**config.mk**
```make
export PLATFORM = ihp-sg13g2
export DESIGN_NAME = instr_loader
export DESIGN_NICKNAME = d
export VERILOG_FILES = /design/src/rtl/mips_pkg.sv /design/src/rtl/word_assembler.sv /design/src/rtl/instr_loader.sv
export SDC_FILE = /design/constraint.sdc
export NUM_CORES = 1
export LEC_CHECK = 0
export BUFFER_PORTS_ARGS = -buffer_cell sg13g2_buf_2
export CAP_MARGIN = 20
export CORE_MARGIN = 25
export CORE_UTILIZATION = 42
export CTS_BUF_LIST = sg13g2_buf_8
export CTS_CLUSTER_SIZE = 4
export DETAILED_ROUTE_END_ITERATION = 8
export PLACE_DENSITY = 0.75
export RECOVER_POWER = 50
export SETUP_SLACK_MARGIN = 0.4
export SYNTH_ARGS = -nofsm -noshare
export SYNTH_HDL_FRONTEND = slang
export SYNTH_HIERARCHICAL = 1
export SYNTH_SLANG_ARGS = --single-unit
```
**constraint.sdc**
```tcl
create_clock -name clk -period 1.35 [get_ports clk]
set_clock_uncertainty 0.15 [all_clocks]
set_input_delay 0.135 -clock clk [delete_from_list [all_inputs] [get_ports clk]]
set_output_delay 0.135 -clock clk [all_outputs]
set_load 0.01 [all_outputs]
```
**src/rtl/mips_pkg.sv**
```systemverilog
// Shared MIPS definitions: opcodes decoded by the control unit and the loader FSM encoding.
package mips_pkg;

    localparam logic [5:0] OP_RTYPE = 6'h00;
    localparam logic [5:0] OP_ADDI  = 6'h08;
    localparam logic [5:0] OP_ORI   = 6'h0D;
    localparam logic [5:0] OP_LUI   = 6'h0F;
    localparam logic [5:0] OP_ANDI  = 6'h0C;
    localparam logic [5:0] OP_BEQ   = 6'h04;
    localparam logic [5:0] OP_LW    = 6'h23;
    localparam logic [5:0] OP_SW    = 6'h2B;

    typedef enum logic [1:0] {
        ST_IDLE  = 2'd0,
        ST_RECV  = 2'd1,
        ST_WRITE = 2'd2,
        ST_DONE  = 2'd3
    } loadState_t;

    function automatic logic isSupportedOp(input logic [5:0] op);
        case (op)
            OP_RTYPE, OP_ADDI, OP_ORI, OP_LUI,
            OP_ANDI, OP_BEQ, OP_LW, OP_SW: return 1'b1;
            default:                       return 1'b0;
        endcase
    endfunction

endpackage

```
**src/rtl/word_assembler.sv**
```systemverilog
// Packs a big-endian byte stream into 32-bit words; the first byte of each word becomes the MSB.
module word_assembler (
    input  logic        clk,
    input  logic        reset,
    input  logic        clear,
    input  logic        byteXfer,
    input  logic [7:0]  byteIn,
    output logic        wordValid,
    output logic [31:0] word
);

    logic [1:0]  byteCnt;
    logic [23:0] shiftReg;

    always_ff @(posedge clk) begin
        if (reset || clear) begin
            byteCnt  <= 2'd0;
            shiftReg <= 24'd0;
        end else if (byteXfer) begin
            byteCnt  <= byteCnt + 2'd1;
            shiftReg <= {shiftReg[15:0], byteIn};
        end
    end

    // The fourth byte is spliced in combinationally so the word is usable in its transfer cycle.
    assign wordValid = byteXfer && (byteCnt == 2'd3) && !clear;
    assign word      = {shiftReg, byteIn};

endmodule

```
**src/rtl/instr_loader.sv**
```systemverilog
// Streams a program into instruction memory word by word, flags unsupported opcodes and holds the core until done.
module instr_loader
    import mips_pkg::*;
#(
    parameter int ADDR_WIDTH = 8
) (
    input  logic                  clk,
    input  logic                  reset,
    input  logic                  start,
    input  logic [ADDR_WIDTH:0]   num_words,
    input  logic [7:0]            byte_data,
    input  logic                  byte_valid,
    output logic                  byte_ready,
    output logic                  mem_we,
    output logic [ADDR_WIDTH-1:0] mem_addr,
    output logic [31:0]           mem_wdata,
    output logic                  busy,
    output logic                  done,
    output logic                  bad_op,
    output logic [ADDR_WIDTH:0]   bad_count,
    output logic                  cpu_hold,
    output loadState_t            dbgState
);

    localparam logic [ADDR_WIDTH:0] MAX_WORDS = {1'b1, {ADDR_WIDTH{1'b0}}};

    loadState_t            state;
    logic [ADDR_WIDTH:0]   wordCnt;
    logic [ADDR_WIDTH:0]   numLatched;
    logic                  byteXfer;
    logic                  wordValid;
    logic [31:0]           word;

    // A byte moves only when both sides agree in the same cycle: byte_valid && byte_ready.
    assign byteXfer = byte_valid && byte_ready;
    assign dbgState = state;

    word_assembler u_asm (
        .clk       (clk),
        .reset     (reset),
        .clear     (state == ST_IDLE),
        .byteXfer  (byteXfer),
        .byteIn    (byte_data),
        .wordValid (wordValid),
        .word      (word)
    );

    always_ff @(posedge clk) begin
        if (reset) begin
            state      <= ST_IDLE;
            byte_ready <= 1'b0;
            mem_we     <= 1'b0;
            mem_addr   <= '0;
            mem_wdata  <= '0;
            busy       <= 1'b0;
            done       <= 1'b0;
            bad_op     <= 1'b0;
            bad_count  <= '0;
            cpu_hold   <= 1'b1;
            wordCnt    <= '0;
            numLatched <= '0;
        end else begin
            case (state)
                ST_IDLE: begin
                    if (start) begin
                        numLatched <= (num_words > MAX_WORDS) ? MAX_WORDS : num_words;
                        wordCnt    <= '0;
                        bad_op     <= 1'b0;
                        bad_count  <= '0;
                        cpu_hold   <= 1'b1;
                        busy       <= 1'b1;
                        if (num_words != '0) begin
                            state      <= ST_RECV;
                            byte_ready <= 1'b1;
                        end else begin
                            state <= ST_DONE;
                            done  <= 1'b1;
                        end
                    end
                end
                ST_RECV: begin
                    if (wordValid) begin
                        state      <= ST_WRITE;
                        byte_ready <= 1'b0;
                        mem_we     <= 1'b1;
                        mem_addr   <= wordCnt[ADDR_WIDTH-1:0];
                        mem_wdata  <= word;
                    end
                end
                ST_WRITE: begin
                    mem_we  <= 1'b0;
                    wordCnt <= wordCnt + 1'b1;
                    // Unsupported words are still written; they are only counted.
                    if (!isSupportedOp(mem_wdata[31:26])) begin
                        bad_op    <= 1'b1;
                        bad_count <= bad_count + 1'b1;
                    end
                    if (wordCnt == numLatched - 1'b1) begin
                        state <= ST_DONE;
                        done  <= 1'b1;
                    end else begin
                        state      <= ST_RECV;
                        byte_ready <= 1'b1;
                    end
                end
                ST_DONE: begin
                    done     <= 1'b0;
                    cpu_hold <= 1'b0;
                    busy     <= 1'b0;
                    state    <= ST_IDLE;
                end
                default: state <= ST_IDLE;
            endcase
        end
    end

endmodule
```
# Word-level counts from Yosys, hierarchy flattened
# Cells that the tools add are included.
dict set report classes {
  n_eq_ne 19
  n_addsub 4
  n_mux 29
  n_reduce_logical 23
  magnitude_cmp 1
}
# operator count
set ops {}
lappend ops {{9-bit one-hot mux with 2 select lines} 2}
lappend ops {{9-bit 2-to-1 mux} 3}
lappend ops {{6-bit by 4-bit == test with 1-bit output, second input constant} 4}
lappend ops {{9-bit by 1-bit adder with 9-bit output, second input constant} 2}
lappend ops {{1-bit 2-to-1 mux} 14}
lappend ops {{6-bit == test, second input constant} 2}
lappend ops {{2-bit inequality test, second input constant} 6}
lappend ops {{2-bit AND reduction} 6}
lappend ops {{9-bit == test} 1}
lappend ops {{9-bit > comparator, second input constant} 1}
lappend ops {{9-bit nonzero test} 1}
lappend ops {{9-bit by 1-bit subtractor with 9-bit output, second input constant} 1}
lappend ops {{2-bit 2-to-1 mux} 4}
lappend ops {{2-bit one-hot mux with 4 select lines} 1}
lappend ops {{8-bit OR reduction} 1}
lappend ops {{2-bit == test, second input constant} 3}
lappend ops {{6-bit by 3-bit == test with 1-bit output, second input constant} 1}
lappend ops {{6-bit zero test} 1}
lappend ops {{1-bit one-hot mux with 2 select lines} 3}
lappend ops {{1-bit one-hot mux with 3 select lines} 2}
lappend ops {{2-bit nonzero test} 3}
lappend ops {{3-bit nonzero test} 2}
lappend ops {{5-bit AND reduction} 1}
lappend ops {{4-bit AND reduction} 1}
lappend ops {{other kinds (8)} 10}
dict set report word_totals {
  word_cells 90
  reg_bits 101
  out_inout_bits 57
}

# Depth between registers and ports, before layout
dict set report logic_depth {
  ltp_word 7
  ltp_mapped 9
  mapped_depth_nobuf 7
}

# Hierarchy
# The synthesis kept the hierarchy.
# mod area_each_um2 cells_per_inst seq_area_each_um2 instances
set by_module_without_submodules {}
lappend by_module_without_submodules {instr_loader 6751.0 425 3674.2 1}
lappend by_module_without_submodules {word_assembler 2387.8 124 1273.7 1}

# Least setup slack after synthesis
# Ideal clock, no wire load.
dict set report synth_timing {
  path_type {register to register}
  start {reg byte_ready}
  end {reg mem_addr[4]}
  path_buffers 3
  stages_incl_launch_ff 10
  synth_period_minus_slack_ns 1.350
  slack_ns 0.000
  arrival_ns 1.074
  t_required_ns 1.074
  setup_ns 0.126
  cell_sequence {dfrbpq_1 -> and2_1 -> buf_8 -> nand2_1 -> nor3_1 -> and2_1 -> buf_1 -> buf_1 -> nand2_1 -> a21oi_1}
}
dict set report synth_via {
  elab_chain_cells 4
}
# element line_no
set synth_rtl {}
lappend synth_rtl {{start, declared} instr_loader.sv:13} ;# output logic byte_ready,
lappend synth_rtl {{start signal, assigned} instr_loader.sv:51} ;# byte_ready <= 1'b0;
lappend synth_rtl {{start signal, assigned} instr_loader.sv:74} ;# byte_ready <= 1'b1;
lappend synth_rtl {{start signal, assigned} instr_loader.sv:84} ;# byte_ready <= 1'b0;
lappend synth_rtl {{1-bit logical AND} instr_loader.sv:35} ;# assign byteXfer = byte_valid && byte_ready;
lappend synth_rtl {{net byteXfer} instr_loader.sv:30} ;# logic byteXfer;
lappend synth_rtl {{1-bit logical AND (2 in a row)} word_assembler.sv:26} ;# assign wordValid = byteXfer && (byteCnt == 2'd3) && !clear;
lappend synth_rtl {{net wordValid} instr_loader.sv:31} ;# logic wordValid;
lappend synth_rtl {{2-bit AND reduction (no line)} -}
lappend synth_rtl {{end signal, assigned} instr_loader.sv:86} ;# mem_addr <= wordCnt[ADDR_WIDTH-1:0];
lappend synth_rtl {{end, declared} instr_loader.sv:15} ;# output logic [ADDR_WIDTH-1:0] mem_addr,
# The timed path passes the listed nets, and every way through them passes these cells.
# A chain may end at the register's enable or synchronous reset.

# Worst setup path after layout
dict set report layout_timing {
  start {reg numLatched[0]}
  end {reg state[1], in the netlist dbgState[1]}
}
dict set report layout_via {
  elab_chain_cells 4
}
# element line_no
set layout_rtl {}
lappend layout_rtl {{start, declared} instr_loader.sv:29} ;# logic [ADDR_WIDTH:0] numLatched;
lappend layout_rtl {{start signal, assigned} instr_loader.sv:66} ;# numLatched <= (num_words > MAX_WORDS) ? MAX_WORDS : num_words;
lappend layout_rtl {{9-bit by 1-bit subtractor with 9-bit output} instr_loader.sv:98} ;# if (wordCnt == numLatched - 1'b1) begin
lappend layout_rtl {{9-bit == test} instr_loader.sv:98}
lappend layout_rtl {{2-bit 2-to-1 mux} instr_loader.sv:98}
lappend layout_rtl {{2-bit one-hot mux with 4 select lines} instr_loader.sv:63} ;# case (state)
lappend layout_rtl {{end signal, assigned} instr_loader.sv:73} ;# state <= ST_RECV;
lappend layout_rtl {{end signal, assigned} instr_loader.sv:99} ;# state <= ST_DONE;
lappend layout_rtl {{end signal, assigned} instr_loader.sv:102} ;# state <= ST_RECV;
lappend layout_rtl {{end, declared} instr_loader.sv:27} ;# loadState_t state;
# No other way between the ends.

==> flow_summary.json <==
{
  "hpwl_um": 14300,
  "rows": 38,
  "track_usage_pct": 7.22,
  "cellPowerDensity_nw_per_um2": 459,
  "hold_class": "primary input to flop",
  "drtAntennaViolNets": 0,
  "power.total_uw": 6290,
  "holdWs_ns": 0.0709,
  "cp_cell_sequence": "or4_2 -> buf_1 -> nor4_2 -> a221oi_1 -> nand3b_1 -> a21o_1 -> o21ai_1",
  "antennaDiodeCount": 0,
  "syn_inst": 549,
  "p_int_uw": 5270,
  "timing_worst_setup_path_type": "flop to flop",
  "drtPass1Iterations": 4,
  "fanout_violations": 1,
  "grt_overflow_total": 0,
  "p_comb_share_pct": 7.4,
  "crit_fanout": 4,
  "crit_arrival_ns": 1.36,
  "vias": 4853,
  "start_kind": "flop",
  "ios": 78,
  "syn_area_per_cell_um2": 16.6,
  "vias_per_cell": 5.60,
  "synth_top_area_share_pct": 54.1,
  "routabilityCongestion": 0.551,
  "slew-limit-headroom_pct": 89.4,
  "worstPathRequired_ns": 1.30,
  "grt_use_metal4_pct": 0.204,
  "hold_viol": 0,
  "slowest_delay_ns": 0.28,
  "p_seq_share_pct": 64.9,
  "antenna_found_initial": 0,
  "clockBufferDepth": 2,
  "clock-sinks": 101,
  "busiest_layer": "Metal2",
  "finalWorstSetupSlack_ns": -0.0545,
  "grt_pass1_vias": 4829,
  "drv_slew": 0,
  "area_delta_synth_final_pct": 49.8,
  "p_sw_share_pct": 16.2,
  "path_clk_slew_ns": 0.04,
  "drt_wl_total_um": 22700,
  "yosysWarningCount": 4,
  "grt_pass1_wl_um": 32500,
  "drc": 0,
  "portBuffers": 77,
  "crit_family": "simple AND/OR/NAND/NOR gates",
  "setup_viol": 6,
  "drt_iter0_markers": 383,
  "synth-seq-area-share_pct": 54.1,
  "syn-cell-area_um2": 9140,
  "p_leak_uw": 0.584,
  "clock-root-buffer": "buf_8",
  "coreArea_um2": 21100,
  "slowest_stage": "or4_2",
  "n_tap_cell": 0,
  "rsz0062_at_grt": "true",
  "fmax_ghz": 0.712,
  "switching_power_uw": 1020,
  "tritoncts": "built",
  "die_h_um": 198,
  "violations": "fanout limit, setup timing",
  "die_x_um": 198,
  "grt_max_degree": 17,
  "initial_core_util_pct": 43.3,
  "cts_htree_levels": 4,
  "cap_violations": 0,
  "final_layout_size_suffix_gt1_share_pct": 36.4,
  "synth-seq-cells": 101,
  "min_period_ns": 1.40,
  "irDropWorstVdd_v": 0.00539,
  "status": "complete, but fails checks",
  "fp.dieArea_um2": 39000,
  "use_metal2_pct": 19.5,
  "yosysTopAreaCell": "dfrbpq_1",
  "clock_latency_ns": 0.23,
  "wl_per_cell_um": 26.1,
  "synth_area_leaders": "dfrbpq_1 (54%), nand2_1 (11%), a21oi_1 (7.3%)",
  "critPathBufInv": 1,
  "synth_flop_cell": "dfrbpq_1",
  "cts_buffers": 17,
  "pwr-share-clk_pct": 27.7,
  "ys_types": 35,
  "grt_util_metal3_pct": 10.3,
  "endpoint_kind": "flop",
  "fin_crit_sh_pct": 104,
  "worst_slew_pin_slew_ns": 0.266,
  "layout.nets": 876
}
worst min-delay path, cell delays in order:
cell	delay (ns)
buf_2	0.10
a21oi_1	0.07
o21ai_1	0.06
o21ai_1	0.05
per-layer routing:
| metal | share of wire [%] | vias up | wire [um] |
|---|---|---|---|
| Metal1 | - | 2439 | - |
| Metal2 | 57 | 2263 | 13000 |
| Metal3 | 39 | 149 | 8750 |
| Metal4 | 4.0 | 2 | 899 |
| Metal5 | 0.044 | - | 10 |
Yosys cell counts (all sizes together) (4+ instances only):
library cell,instances
nand2,134
xnor2,6
o21ai,24
buf,39
nand2b,28
a22oi,10
dfrbpq,101
nand3,9
nor2b,12
inv,15
nand3b,14
a21oi,93
nor2,21
nor3,8
and2,7
xor2,4
nand4,6
layout make-up:
class                   instances  area, um2
fillers                       974       7410
flip-flops and latches        101       4980
multi-input cells             392       4240
repair buffers                227       3180
tie cells                     101        733
clock buffers                  17        401
inverters                      15       85.3
clock inverters                14       76.2
repair_timing:
item	4_1_cts	5_1_grt
setup buffers	52	19
resized for setup	201	63
setup endpoints to repair	98	106
hold buffers	18	0
endpoints found under the hold margin	27	0
pin swaps	90	37
metrics by stage:
step	worst slack, ns	setup TNS [ns]	cell area (um2)	utilization [%]	std cells
finish	-0.0545	-0.164	13700	64.9	867
global route	-0.119	-0.942	13700	64.9	867
CTS	-0.0199	-0.0385	13100	62.2	848
detailed placement	-0.0377	-0.0759	10700	50.7	747
global placement	0.0372	0	10700	50.7	747
floorplan	0.0620	0	10200	-	648
path summary, 6_finish.rpt:
check                startpoint  cells after the start  slack (ns)       endpoint
setup / recovery  numLatched[0]                      7       -0.05    dbgState[1]
hold / removal            reset                      4        0.07           done
setup reg to reg  numLatched[0]                      7       -0.05    dbgState[1]
hold reg to reg   mem_wdata[25]                      2        0.14  mem_wdata[25]
kinds of logic after synthesis:
kind of cell	Yosys count	synth area share, %
XOR/XNOR	10	1.59
AND/OR/NAND/NOR	250	23.1
flip-flops	101	54.1
buffers and inverters	54	6.19
other	2	0.159
AO/OA/AOI/OAI	130	14.4
multiplexers	2	0.397
flip-flops by register name (all words and copies together) (netlist names):
signal and cells:
bad_count 9, bad_op 1, busy 1, byte_ready 1, cpu_hold 1, dbgState 2
done 1, mem_addr 8, mem_wdata 32, mem_we 1, numLatched 9, u_asm/byteCnt 2
u_asm/shiftReg 24, wordCnt 9
power by group through the flow:
stage	Clock (uW)	Combinational (uW)	Sequential [uW]
2_1_floorplan	0	196	4120
3_3_place_gp	0	232	4120
3_5_place_dp	0	241	4130
4_1_cts	1750	380	4080
5_1_grt	1870	497	4080
6_report	1740	465	4080
placed cells by master (no fill, tap or decap), types with 2 or more instances in the layout:
cell	n
o21ai_1	24
xnor2_1	6
dfrbpq_2	17
a22oi_1	10
a21o_1	2
nand3b_1	14
tiehi	101
and2_1	4
nand2b_1	27
nor2_2	9
nand2_1	57
nor2b_1	11
dlygate4sd3_1	18
nor3_1	4
or2_1	2
xor2_1	4
nand2_2	77
mux2_1	2
nor2_1	12
a21oi_2	73
buf_1	101
buf_2	52
a21oi_1	20
nand3_1	9
and4_1	2
nor3_2	4
dfrbpq_1	84
inv_2	2
nand4_1	6
buf_8	51
and2_2	3
inv_1	27
buf_16	18
buf_4	4
No activity file was read; power rests on OpenSTA's default activity.
